===== src/rtl/lsu_pkg.sv =====
// Shared definitions for the load/store unit.
//   - RV32I funct3 size/sign encodings
//   - rsp_fault codes
//   - FSM state type
//   - helpers for region legality and access size
package lsu_pkg;

  localparam logic [2:0] F3_B  = 3'b000;
  localparam logic [2:0] F3_H  = 3'b001;
  localparam logic [2:0] F3_W  = 3'b010;
  localparam logic [2:0] F3_BU = 3'b100;
  localparam logic [2:0] F3_HU = 3'b101;

  localparam logic [1:0] FLT_NONE       = 2'b00;
  localparam logic [1:0] FLT_MISALIGNED = 2'b01;
  localparam logic [1:0] FLT_ACCESS     = 2'b10;
  localparam logic [1:0] FLT_ILLEGAL    = 2'b11;

  typedef enum logic [1:0] {
    IDLE = 2'd0,
    ACC0 = 2'd1,
    ACC1 = 2'd2,
    RESP = 2'd3
  } lsu_state_e;

  // Stores may only touch RAM; loads may touch RAM or ROM.
  function automatic logic region_ok(input logic [15:0] region,
                                     input logic        is_store,
                                     input logic [15:0] ram,
                                     input logic [15:0] rom);
    return is_store ? (region == ram) : ((region == ram) || (region == rom));
  endfunction

  // Number of bytes touched by an access of the given funct3.
  function automatic logic [2:0] access_bytes(input logic [2:0] funct3);
    case (funct3)
      F3_W:        return 3'd4;
      F3_H, F3_HU: return 3'd2;
      default:     return 3'd1;
    endcase
  endfunction

endpackage


===== src/rtl/lsu_load_align.sv =====
// Load data extraction: selects the addressed bytes out of the two-word
// window {word1, word0} starting at byte offset off, then sign- or
// zero-extends according to funct3.
//   word0     in  32  first (lower-addressed) word
//   word1_lo  in  24  low three bytes of the following word (never more is needed)
//   off       in   2  byte offset of the access inside word0
//   funct3    in   3  RV32I load size/sign
//   load_data out 32  extended result (0 for unsupported funct3)
module lsu_load_align
  import lsu_pkg::*;
(
  input  logic [31:0] word0,
  input  logic [23:0] word1_lo,
  input  logic [1:0]  off,
  input  logic [2:0]  funct3,
  output logic [31:0] load_data
);

  logic [55:0] window;
  logic [31:0] sel;

  always_comb begin
    window = {word1_lo, word0};
    case (off)
      2'd0:    sel = window[31:0];
      2'd1:    sel = window[39:8];
      2'd2:    sel = window[47:16];
      default: sel = window[55:24];
    endcase

    case (funct3)
      F3_B:    load_data = {{24{sel[7]}}, sel[7:0]};
      F3_H:    load_data = {{16{sel[15]}}, sel[15:0]};
      F3_W:    load_data = sel;
      F3_BU:   load_data = {24'd0, sel[7:0]};
      F3_HU:   load_data = {16'd0, sel[15:0]};
      default: load_data = '0;
    endcase
  end

endmodule


===== src/rtl/load_store_unit.sv =====
// Load/store unit: initiator side of the data-memory interface. Accepts one
// request at a time, issues up to two word accesses, returns an extended load
// result or a fault code.
// Configuration macro: LSU_MISALIGNED_SPLIT_EN -- when defined, accesses that
// cross a word boundary are split into two word accesses (ACC0 + ACC1);
// otherwise unaligned H/W accesses fault as misaligned and ACC1 is unused.
// Ports:
//   clk, reset_n                 clock, async active-low reset
//   req_valid/req_ready          request handshake
//   req_is_store, req_funct3     operation, size/sign
//   req_address, req_store_data  byte address, right-justified store value
//   dmem_write_enable/address/write_data/write_mask  data memory drive
//   dmem_read_data               combinational read word
//   rsp_valid/rsp_ready          response handshake
//   rsp_load_data, rsp_fault     result and fault code
module load_store_unit
  import lsu_pkg::*;
#(
  parameter logic [15:0] RAM_REGION = 16'h1000,
  parameter logic [15:0] ROM_REGION = 16'h0000
) (
  input  logic        clk,
  input  logic        reset_n,
  input  logic        req_valid,
  output logic        req_ready,
  input  logic        req_is_store,
  input  logic [2:0]  req_funct3,
  input  logic [31:0] req_address,
  input  logic [31:0] req_store_data,
  output logic        dmem_write_enable,
  output logic [31:0] dmem_address,
  output logic [31:0] dmem_write_data,
  output logic [3:0]  dmem_write_mask,
  input  logic [31:0] dmem_read_data,
  output logic        rsp_valid,
  input  logic        rsp_ready,
  output logic [31:0] rsp_load_data,
  output logic [1:0]  rsp_fault
);

  lsu_state_e  state_q, state_d;
  logic        is_store_q, is_store_d;
  logic [2:0]  funct3_q, funct3_d;
  logic [31:0] addr_q, addr_d;
  logic [31:0] store_data_q, store_data_d;
  logic [1:0]  fault_q, fault_d;
  logic [31:0] word0_q, word0_d;
`ifdef LSU_MISALIGNED_SPLIT_EN
  logic        split_q, split_d;
  logic [23:0] word1_q, word1_d;
  logic [15:0] word1_region;
  logic        split_in;
  logic [7:0]  mask_wide;
  logic [63:0] data_wide;
`endif

  logic [2:0]  acc_size;
  logic        illegal_in, misaligned_in, access_in;
  logic [1:0]  fault_in;
  logic [3:0]  base_mask;
  logic [31:0] word_addr;
  logic [23:0] word1_lo;
  logic [31:0] align_data;

  // Request classification, evaluated on the live request inputs in IDLE.
  always_comb begin
    acc_size = access_bytes(req_funct3);
    if (req_is_store) begin
      illegal_in = (req_funct3 != F3_B) && (req_funct3 != F3_H) && (req_funct3 != F3_W);
    end else begin
      illegal_in = (req_funct3 == 3'b011) || (req_funct3 == 3'b110) || (req_funct3 == 3'b111);
    end
`ifdef LSU_MISALIGNED_SPLIT_EN
    misaligned_in = 1'b0;
    split_in      = ({1'b0, req_address[1:0]} + acc_size) > 3'd4;
    // Region of the next word: bump [31:16] only when the word address
    // carries out of the low half (covers the 0xFFFFFFFC -> 0 wrap too).
    word1_region  = req_address[31:16] + {15'd0, &req_address[15:2]};
    access_in     = !region_ok(req_address[31:16], req_is_store, RAM_REGION, ROM_REGION) ||
                    (split_in && !region_ok(word1_region, req_is_store, RAM_REGION, ROM_REGION));
`else
    misaligned_in = ((acc_size == 3'd2) && req_address[0]) ||
                    ((acc_size == 3'd4) && (req_address[1:0] != 2'b00));
    access_in     = !region_ok(req_address[31:16], req_is_store, RAM_REGION, ROM_REGION);
`endif
    if (illegal_in)         fault_in = FLT_ILLEGAL;
    else if (misaligned_in) fault_in = FLT_MISALIGNED;
    else if (access_in)     fault_in = FLT_ACCESS;
    else                    fault_in = FLT_NONE;
  end

  // Next-state and request capture.
  always_comb begin
    state_d      = state_q;
    is_store_d   = is_store_q;
    funct3_d     = funct3_q;
    addr_d       = addr_q;
    store_data_d = store_data_q;
    fault_d      = fault_q;
    word0_d      = word0_q;
`ifdef LSU_MISALIGNED_SPLIT_EN
    split_d      = split_q;
    word1_d      = word1_q;
`endif
    case (state_q)
      IDLE: begin
        if (req_valid) begin
          is_store_d   = req_is_store;
          funct3_d     = req_funct3;
          addr_d       = req_address;
          store_data_d = req_store_data;
          fault_d      = fault_in;
          word0_d      = '0;
`ifdef LSU_MISALIGNED_SPLIT_EN
          split_d      = split_in;
          word1_d      = '0;
`endif
          state_d      = (fault_in != FLT_NONE) ? RESP : ACC0;
        end
      end
      ACC0: begin
        if (!is_store_q) word0_d = dmem_read_data;
`ifdef LSU_MISALIGNED_SPLIT_EN
        state_d = split_q ? ACC1 : RESP;
`else
        state_d = RESP;
`endif
      end
      ACC1: begin
`ifdef LSU_MISALIGNED_SPLIT_EN
        if (!is_store_q) word1_d = dmem_read_data[23:0];
        state_d = RESP;
`else
        state_d = IDLE;
`endif
      end
      RESP: begin
        if (rsp_ready) state_d = IDLE;
      end
      default: state_d = IDLE;
    endcase
  end

  always_ff @(posedge clk or negedge reset_n) begin
    if (!reset_n) begin
      state_q      <= IDLE;
      is_store_q   <= 1'b0;
      funct3_q     <= '0;
      addr_q       <= '0;
      store_data_q <= '0;
      fault_q      <= FLT_NONE;
      word0_q      <= '0;
`ifdef LSU_MISALIGNED_SPLIT_EN
      split_q      <= 1'b0;
      word1_q      <= '0;
`endif
    end else begin
      state_q      <= state_d;
      is_store_q   <= is_store_d;
      funct3_q     <= funct3_d;
      addr_q       <= addr_d;
      store_data_q <= store_data_d;
      fault_q      <= fault_d;
      word0_q      <= word0_d;
`ifdef LSU_MISALIGNED_SPLIT_EN
      split_q      <= split_d;
      word1_q      <= word1_d;
`endif
    end
  end

`ifdef LSU_MISALIGNED_SPLIT_EN
  assign word1_lo = word1_q;
`else
  assign word1_lo = '0;
`endif

  lsu_load_align u_load_align (
    .word0     (word0_q),
    .word1_lo  (word1_lo),
    .off       (addr_q[1:0]),
    .funct3    (funct3_q),
    .load_data (align_data)
  );

  // Memory and response drive; everything is zero outside its own state.
  always_comb begin
    req_ready         = (state_q == IDLE);
    dmem_write_enable = 1'b0;
    dmem_address      = '0;
    dmem_write_data   = '0;
    dmem_write_mask   = '0;
    rsp_valid         = 1'b0;
    rsp_load_data     = '0;
    rsp_fault         = FLT_NONE;

    word_addr = {addr_q[31:2], 2'b00};
    case (access_bytes(funct3_q))
      3'd4:    base_mask = 4'b1111;
      3'd2:    base_mask = 4'b0011;
      default: base_mask = 4'b0001;
    endcase
`ifdef LSU_MISALIGNED_SPLIT_EN
    // Shift into an 8-lane / 64-bit window; the upper half is the ACC1 word.
    mask_wide = {4'b0000, base_mask} << addr_q[1:0];
    data_wide = {32'd0, store_data_q} << {addr_q[1:0], 3'b000};
`endif

    case (state_q)
      ACC0: begin
        dmem_write_enable = is_store_q;
        dmem_address      = word_addr;
`ifdef LSU_MISALIGNED_SPLIT_EN
        dmem_write_mask   = mask_wide[3:0];
        dmem_write_data   = data_wide[31:0];
`else
        dmem_write_mask   = base_mask << addr_q[1:0];
        dmem_write_data   = store_data_q << {addr_q[1:0], 3'b000};
`endif
      end
`ifdef LSU_MISALIGNED_SPLIT_EN
      ACC1: begin
        dmem_write_enable = is_store_q;
        dmem_address      = word_addr + 32'd4;
        dmem_write_mask   = mask_wide[7:4];
        dmem_write_data   = data_wide[63:32];
      end
`endif
      RESP: begin
        rsp_valid     = 1'b1;
        rsp_fault     = fault_q;
        rsp_load_data = (!is_store_q && (fault_q == FLT_NONE)) ? align_data : '0;
      end
      default: ;
    endcase
  end

endmodule


===== config.mk =====
export PLATFORM = ihp-sg13g2
export DESIGN_NAME = load_store_unit
export DESIGN_NICKNAME = d
export VERILOG_FILES = /design/src/rtl/lsu_pkg.sv /design/src/rtl/lsu_load_align.sv /design/src/rtl/load_store_unit.sv
export SDC_FILE = /design/constraint.sdc
export NUM_CORES = 1
export LEC_CHECK = 0
export ABC_AREA = 1
export CAP_MARGIN = 20
export CORE_MARGIN = 20
export CORE_UTILIZATION = 39
export DETAILED_ROUTE_END_ITERATION = 6
export DONT_BUFFER_PORTS = 1
export PLACE_DENSITY = 0.67
export SLEW_MARGIN = 20
export SYNTH_ARGS = -nofsm -noshare
export SYNTH_HDL_FRONTEND = slang
export SYNTH_SLANG_ARGS = --single-unit

===== constraint.sdc =====
create_clock -name clk -period 1.35 [get_ports clk]
set_clock_uncertainty 0.2 [all_clocks]
set_input_delay 0.135 -clock clk [delete_from_list [all_inputs] [get_ports clk]]
set_output_delay 0.135 -clock clk [all_outputs]
set_load 0.03 [all_outputs]

Word-level counts from Yosys, hierarchy flattened
Cells that the tools add are included.
Widths: inputs -> output; s select.
- add/subtract/negate cells: 0
- multiply operators: 0
- div/mod/pow operators: 0
- order comparisons: 0
- equal/unequal tests: 25
- shifts and indexed selects: 2
- muxes and demuxes: 25
- bitwise logic cells: 0
- reduce and logical (&&, ||, !) cells: 24
- operators by type and width (operator ; count):
    $mux 32 ; 6
    $pmux 32 s5 ; 1
    $pmux 32 s3 ; 1
    $pmux 32 s2 ; 1
    $shl 32x5->32 ; 1
    $eq 3x3->1 const B ; 7
    $eq 16x13->1 const B ; 1
    $logic_not 16->1 ; 1
    $eq 3x2->1 const B ; 5
    $mux 2 ; 7
    $pmux 3 s2 ; 2
    $pmux 2 s4 ; 1
    $pmux 4 s2 ; 1
    $eq 2x2->1 const B ; 3
    $eq 3x1->1 const B ; 2
    $logic_not 2->1 ; 3
    $ne 2x2->1 const B ; 3
    $reduce_bool 2->1 ; 3
    $logic_and 1x1->1 ; 5
    $eq 2x1->1 const B ; 2
    $logic_or 1x1->1 ; 4
    $mux 1 ; 4
    $mux 4 ; 1
    $reduce_and 2->1 ; 2
    other kinds (8) ; 9
- bits in registers: 104
- latch bits: 0
- memory bits (writable): 0
- bits in read-only memories: 0
- input port bits: 104
- output and inout bits: 105
- memories kept: 0

Depth between registers and ports, before layout
Gate-level depths: netlist of run 1.
- word-level depth: 12
- mapped depth: 11

By module
A second synthesis of run 1 with hierarchy kept.
- cells, all modules: 839
- area total of the unflattened synthesis: 11393.1 um^2
- by module, submodules not included (module ; times used ; cells an instance ; area an instance (um^2)):
    load_store_unit ; 1 ; 615 ; 9511.0
    lsu_load_align ; 1 ; 224 ; 1882.1

Worst setup path after synthesis of run 1
Ideal clock, no wire load.
- kind: register to output
- start point: register addr_q[0]
- end point: output dmem_write_data[0]
- arrival: 1133 ps
- path slack: -118 ps
- stages on the path, launching flop included: 7
- path buffers: 1
- cells stage by stage: dfrbpq_1 buf_8 nor2_2 inv_1 nor2_1 inv_1 nor2_1
- cells in the longest elaborated chain, start to end: 2
- ends and longest elaborated chain (element ; line ; text):
    from (decl) ; load_store_unit.sv:44 ; logic [31:0] addr_q, addr_d;
    from (signal assigned) ; load_store_unit.sv:161 ; addr_q <= addr_d;
    $shl 32x5->32 ; load_store_unit.sv:218 ; dmem_write_data = store_data_q << {addr_q[1:0], 3'b000};
    $mux 32 ; load_store_unit.sv:209 ; case (state_q)
    to (decl) ; load_store_unit.sv:32 ; output logic [31:0] dmem_write_data,
No other way between the ends.

Worst setup path in the final report of run 1
- start point: register addr_q[1]
- end point: output rsp_load_data[17]
- cells in the longest elaborated chain, start to end: 5
- elaborated cells on any way between the ends: 7
- those cells by class: eq/ne: 2; mux: 4; reduce/logical: 1
- ends and longest elaborated chain (element ; line ; text):
    $eq 2x2->1, or another cell as far along ; lsu_load_align.sv:24 ; case (off)
    $pmux 32 s3 (*) ; lsu_load_align.sv:24 ;
    $pmux 32 s5 (*) ; lsu_load_align.sv:31 ; case (funct3)
    $mux 32 (*) ; load_store_unit.sv:232 ; rsp_load_data = (!is_store_q && (fault_q == FLT_NONE)) ? align_data : '0;
    $mux 32 (*) ; load_store_unit.sv:209 ;
    to (decl) ; load_store_unit.sv:37 ; output logic [31:0] rsp_load_data,
Every way passes the cells marked *; elsewhere a longest branch is shown, timed or not.

==> summary.md, run 1 <==
| Metric | Value |
|---|---|
| RePlAce Congestion | between 0.5 and 0.6 |
| CTS tree | built |
| Vias in the first global route | roughly 6200 |
| CP endpoint kind | output port |
| DRT antenna net count | 0 |
| Count of final max-slew check failures | 0 |
| Htree depth | 4 |
| Wirelength per Cell | between 30 and 40 um |
| Clock Sinks | approximately 100 |
| CP max-delay cell | dfrbpq_2 |
| Placed cell count | roughly 800 |
| Synth unique cells | 26 |
| Failing checks | hold timing, fanout limit, setup timing |
| DRC viols | 0 |
| Clk Latency, worst-skew pair | approximately 0.3 ns |
| Tapcells | 0 |
| Final worst slack | -0.339 ns |
| Ports | roughly 210 |
| DIE WIDTH | between 200 and 250 um |
| Hold Path Class | input pin to async pin |
| Root buffer cell | buf_8 |
| Critical path type | flop to output port |
| Endpoints failing hold | 104 |
| Fmax | roughly 600 MHz |
| Unrepaired setup endpoints after global routing | true |
| Synthesized area per cell | 15.4 um2 |
| GRT Residual Overflow | 0 |
| Crit-path max cell delay | 0.19 ns |
| CP Data Arrival Time | around 1.4 ns |
| Vias per cell | 6.20 |
| Initial Util | 0.404 |
| Area delta synth->final | 72.1% |
| Setup Total Neg Slack | -38.27 ns |
| Power density over cell area | about 1000 nW/um2 |
| Antenna cells | 0 |
| Crit path required time | between 1 and 1.5 ns |
| # setup viols final | about 200 |
| Drt initial violations | 475 |
| Mapped Area | approximately 10000 um2 |
| CTS Buf Count | 17 |
| Core area | 26000 um2 |
| Fraction of layout cells with a size suffix above 1 | 0.414 |
| Fin cells | 1003 |
| Post-CTS Hold Buffers | 103 |
| Port Buf Inserts | 0 |
| DRT Wirelength | between 30000 and 40000 um |
| First-pass GRT wire length | around 48000 um |
| Cell row count | 42 |
| Yosys top cell by area | dfrbpq_1 |
| Largest net degree at the start of global routing | roughly 110 |
| Final Core Density | 0.695 |
| Routed vias | 6216 |
| Worst hold slack | -0.246 ns |
| CP Max Fanout | 8 |
| Die height | 204 um |
| #FFs+latches synth | 104 |
| Peak supply drop | approximately 0.021 V |
| Initial antenna violation count | 0 |
| Post-DP HPWL | 22000 um |
| Max-fanout violation count | 1 |
| Top cell type's share of synthesized area | 0.486 |
| Max Cap Viol | 0 |
| All-Layer GR Usage | 0.101 |
| Synth Instances | 683 |
| Crit path time final | between 1.5 and 2 ns |
| NumNets Final | ~1100 |
| Fin crit share | 1.25 |
| Actual slew at the worst max-slew pin | just under 0.2 ns |
| Largest cells by area after synthesis | dfrbpq_1 49%, mux2_1 8.1%, nand2_1 7.6%, nor2b_1 5.4%, o21ai_1 4.8% |
| Clock transition at path regs | 0.03 ns |
| TritonRoute pass-1 iters | 5 |
| Headroom to the max-slew limit | 0.923 |
| Yosys synthesis warning count | 1 |
| CP cell instances | buf_8 > nor2_2 > buf_2 > nand2_2 > buf_8 > nor2b_1 > nor2_1 > nor2b_1 > nor2b_1 > buf_8 |
| Post-synthesis sequential area ratio | 0.486 |
| Status | complete, but fails checks |
| Leak | between 700 and 800 nW |
| Die area | 41600 um2 |
| Max clock buf depth | 2 |
| Element type at the critical path start | flop |
-- sequential cells by signal, summed over array words and instances (netlist names) --
name / count
addr_q: 32
fault_q: 2
store_data_q: 32
word0_q: 32
is_store_q: 1
state_q: 2
funct3_q: 3
-- layout make-up --
cell class / count / area [um2]
sequential: 104 / 5100
clock buffer: 17 / 749
timing repair buffer: 335 / 6470
inverter: 71 / 452
fill: 1005 / 7930
clock inverter: 8 / 43.5
multi-input combinational: 466 / 5220
tie: 2 / 14.5
-- cell usage after synthesis --
cell type,count
dfrbpq_1,104
buf_16,1
nor2_1,52
tielo,1
buf_1,17
inv_2,2
inv_8,1
nand3_1,15
nor2b_2,21
mux2_1,47
nand2_2,7
nor4_1,1
buf_8,5
nor3_1,4
a21oi_1,48
a221oi_1,1
buf_4,2
nand2_1,110
buf_2,16
o21ai_1,56
inv_4,1
nor2_2,4
inv_1,67
a22oi_1,31
nor2b_1,62
nand2b_1,7
-- cell usage in the layout, fill, tap and decap left out, types with 10 or more instances in the layout --
cell           Yosys  routed
nand2_1          110      59
buf_1             17      52
inv_1             67      69
nor2b_1           62      20
a21oi_2            0      38
nand2_2            7      58
buf_16             1      41
dlygate4sd3_1      0     102
a21oi_1           48      10
nor2_1            52      15
nor2b_2           21      63
nand3_1           15      15
mux2_1            47      47
o21ai_1           56      56
buf_8              5     128
nor2_2             4      41
dfrbpq_1         104      99
buf_2             16      22
a22oi_1           31      31
-- worst max-delay path, delay by kind of cell (launching register included) --
kind                   cells  cell delay (ns)
flip-flops                 1             0.19
buffers and inverters      4             0.41
AND/OR/NAND/NOR            6             0.46
-- cells by family (layout without fill, tap and decap cells) --
kind of cell | count (synthesis) | after routing | share of synthesized area
flops | 104 | 104 | 0.486
buf+inv | 112 | 431 | 0.0829
other cells | 1 | 2 | 0.000692
compound gates | 136 | 136 | 0.123
simple gates | 283 | 283 | 0.226
mux | 47 | 47 | 0.0813
-- timing repair --
action,CTS,global route
resized for setup,192,198
pin swaps,23,38
hold endpoints to repair,208,104
setup buffers,37,42
setup endpoints to repair,131,194
-- per-stage QoR --
step / area, um2 / setup WS [ns] / total power [mW]
2_1_floorplan: 10500 / 0.0299 / 9.81
4_1_cts: 16400 / -0.317 / 16.6
3_3_place_gp: 12700 / -0.0542 / 12.1
3_5_place_dp: 12700 / -0.0681 / 12.3
6_report: 18100 / -0.339 / 18.7
5_1_grt: 18100 / -0.439 / 19.4
-- report_power, final --
| part | internal [mW] | switching, mW | total [mW] |
|---|---|---|---|
| clock | 1.79 | 0.947 | 2.74 |
| combinational | 5.37 | 4.12 | 9.49 |
| sequential | 5.90 | 0.624 | 6.52 |
| total | 13.1 | 5.69 | 18.7 |
-- path summary, 6_finish.rpt --
check / endpoint / from / slack [ns] / depth (start not counted)
hold reg to reg: addr_q[22]$_DFFE_PN0P_ / addr_q[22]$_DFFE_PN0P_ / 0.10 / 2
min in group clk: addr_q[22]$_DFFE_PN0P_ / addr_q[22]$_DFFE_PN0P_ / 0.10 / 2
setup / recovery: rsp_load_data[17] / addr_q[1]$_DFFE_PN0P_ / -0.34 / 10
setup reg to reg: store_data_q[13]$_DFFE_PN0P_ / state_q[1]$_DFFE_PN0P_ / -0.21 / 12
max in group asynchronous: word0_q[9]$_DFFE_PN0P_ / reset_n / 1.11 / 0
hold / removal: addr_q[17]$_DFFE_PN0P_ / reset_n / -0.25 / 0
-- metal layers --
metal | part of all wire | up-vias | wire, um | track usage
Metal5 | 0.00029 | - | 10 | 0
Metal4 | 0.071 | 2 | 2450 | 0.00720
Metal3 | 0.39 | 343 | 13400 | 0.145
Metal2 | 0.54 | 2932 | 18600 | 0.266
Metal1 | - | 2939 | - | -
No activity file was read; power rests on OpenSTA's default activity.
==> run 2: changes to the inputs <==
--- a/config.mk
+++ b/config.mk
@@ -12,6 +12,7 @@
 export DETAILED_ROUTE_END_ITERATION = 6
 export DONT_BUFFER_PORTS = 1
 export PLACE_DENSITY = 0.67
+export REMOVE_ABC_BUFFERS = 1
 export SLEW_MARGIN = 20
 export SYNTH_ARGS = -nofsm -noshare
 export SYNTH_HDL_FRONTEND = slang
==> summary.md, run 2 (same netlist as run 1, synthesis figures left out) <==
| Metric | Value |
|---|---|
| Headroom to the max-slew limit | 0.876 |
| Die area | between 40000 and 50000 um2 |
| # setup viols final | between 100 and 150 |
| Vias in the first global route | about 6100 |
| Most common cell after layout, fill and taps aside | buf_8 |
| DRT antenna net count | 0 |
| First-pass GRT wire length | around 47000 um |
| Cell row count | 42 |
| Fin area | 17200 um2 |
| Crit path time final | between 1.5 and 2 ns |
| Biggest regs | addr_q: 32 flops, store_data_q: 32 flops, word0_q: 32 flops |
| Fillcell total | between 1000 and 1500 |
| Vias per cell | between 6 and 7 |
| Drt initial violations | between 400 and 500 |
| Largest net degree at the start of global routing | between 100 and 150 |
| Fin cells | around 980 |
| Unrepaired setup endpoints after global routing | true |
| Root buffer cell | buf_8 |
| RePlAce Congestion | between 0.6 and 0.7 |
| Fraction of layout cells with a size suffix above 1 | 0.380 |
| CTS Buf Count | 17 |
| Fmax | around 600 MHz |
| Clk Latency, worst-skew pair | 0.30 ns |
| Critical path type | flop to output port |
| All-Layer GR Usage | 0.0993 |
| Metal2 usage | 0.251 |
| Metal3 usage in global routing | 0.155 |
| DRC viols | 0 |
| Core area | around 26000 um2 |
| Port Buf Inserts | 0 |
| TritonRoute pass-1 iters | 5 |
| CP cell instances | buf_8 > nor2_2 > buf_2 > buf_2 > inv_2 > nor2_2 > inv_2 > buf_8 > nor2_2 > buf_8 |
| Leak | a little under 800 nW |
| NumNets Final | between 1000 and 1500 |
| Area delta synth->final | 64.1% |
| Metal3 WL post-DR | roughly 14000 um |
| Layer with the highest usage | Metal2 |
| Crit-path max cell delay | around 0.19 ns |
| Endpoints failing hold | 104 |
| Max-fanout violation count | 1 |
| Sequential cell area | around 5100 um2 |
| Htree depth | 4 |
| Die height | slightly above 200 um |
| Commonest cells after routing, fill and taps aside | 114 x buf_8, 102 x dlygate4sd3_1, 98 x dfrbpq_1 |
| Ports | ~210 |
| Initial antenna violation count | 0 |
| Clock transition at path regs | ~0.030 ns |
| DIE WIDTH | between 200 and 250 um |
| Peak supply drop | about 0.015 V |
| R2r setup slk | -0.09 ns |
| CP max-delay cell | dfrbpq_2 |
| Wirelength per Cell | between 30 and 40 um |
| Power density over cell area | 1050 nW/um2 |
| Final worst slack | -0.325 ns |
| R2r startpoint | state_q[1]$_DFFE_PN0P_ |
| Cells on worst reg2reg path | 10 |
| Routed wl Metal4 | between 1000 and 1500 um |
| GRT Residual Overflow | 0 |
| Failing checks | hold timing, fanout limit, setup timing |
| CP Data Arrival Time | 1.34 ns |
| DRT Wirelength | 32700 um |
| Placed cell count | between 800 and 900 |
| Element type at the critical path start | flop |
| Fin crit share | 1.24 |
| Area of the multi-input gates | roughly 5100 um2 |
| Metal2 Wirelength | approximately 17000 um |
| Clock Sinks | ~100 |
| CP Max Fanout | 6 |
| Routed vias | a little under 6000 |
| Post-CTS Hold Buffers | approximately 100 |
| Metal4 usage | 0.00201 |
| Crit path required time | approximately 1.0 ns |
| Actual slew at the worst max-slew pin | roughly 0.31 ns |
| Max clock buf depth | 2 |
| Hold Path Class | input pin to async pin |
| Tapcells | 0 |
| Status | complete, but fails checks |
| CTS tree | built |
| CP endpoint kind | output port |
| Count of final max-slew check failures | 0 |
| Max Cap Viol | 0 |
| Post-DP HPWL | approximately 22000 um |
| Initial Util | 0.404 |
| Reg-to-reg critical path endpoint | word0_q[27]$_DFFE_PN0P_ |
| Antenna cells | 0 |
| Worst hold slack | -0.256 ns |
| Setup Total Neg Slack | -21.08 ns |
| DP Area | 12500 um2 |
==> run 2: changes by cell type in the layout (fill, tap and decap cells not counted), sizes merged <==
| cell | previous run | this run |
|---|---|---|
| buf | 250 | 225 |
==> run 2: metal layers <==
| layer | up-vias | part of all wire |
|---|---|---|
| Metal3 | 210 | 0.43 |
| Metal1 | 2882 | - |
| Metal4 | 0 | 0.038 |
| Metal5 | - | 0 |
| Metal2 | 2819 | 0.53 |
==> run 2: metrics by stage <==
| step | util | hold WS, ns | worst slack [ns] | power (mW) |
|---|---|---|---|---|
| floorplan | - | 0.0294 | -1.47 | 9.56 |
| global placement | 0.479 | 0.0538 | -0.0427 | 11.8 |
| detailed placement | 0.479 | 0.0536 | -0.190 | 12.0 |
| CTS | 0.627 | -0.245 | -0.350 | 16.5 |
| global route | 0.663 | -0.265 | -0.407 | 18.7 |
| finish | 0.663 | -0.256 | -0.325 | 18.0 |
==> run 2: how the worst max path moves through the flow <==
stage	startpoint	endpoint	slack [ns]	cells after the start
after global routing	addr_q[1]$_DFFE_PN0P_	dmem_write_data[2]	-0.41	10
after detailed placement	state_q[1]$_DFFE_PN0P_	store_data_q[5]$_DFFE_PN0P_	-0.19	9
after global placement	addr_q[1]$_DFFE_PN0P_	rsp_load_data[31]	-0.04	10
after floorplan	state_q[1]$_DFFE_PN0P_	addr_q[0]$_DFFE_PN0P_	-1.47	3
final	addr_q[1]$_DFFE_PN0P_	dmem_write_data[4]	-0.32	10
after CTS	addr_q[1]$_DFFE_PN0P_	rsp_load_data[18]	-0.35	10
==> run 2: area by class of cell <==
class                           instances  share of cell area
Inverter                               71              0.0252
Multi-Input combinational cell        466               0.296
Clock buffer                           17              0.0435
Sequential cell                       104               0.297
Tie cell                                2            0.000843
Clock inverter                          8             0.00253
Timing Repair Buffer                  310               0.335
==> run 2: report_power, final <==
part,internal (mW),switching [mW],total (mW)
logic,4.83,3.91,8.74
registers,5.90,0.641,6.54
clock network,1.79,0.958,2.75
total,12.5,5.50,18.0
==> run 2: timing repair <==
action | 4_1_cts | 5_1_grt
endpoints found under the setup margin | 112 | 137
setup buffers | 21 | 14
pin swaps | 26 | 36
resized for setup | 204 | 139
endpoints found under the hold margin | 208 | 104
==> run 2: critical path, delay by kind of cell, from the launching register on <==
| family | cells | cell delay (ns) |
|---|---|---|
| and+or+nand+nor | 3 | 0.28 |
| DFF | 1 | 0.19 |
| buffers and inverters | 7 | 0.58 |
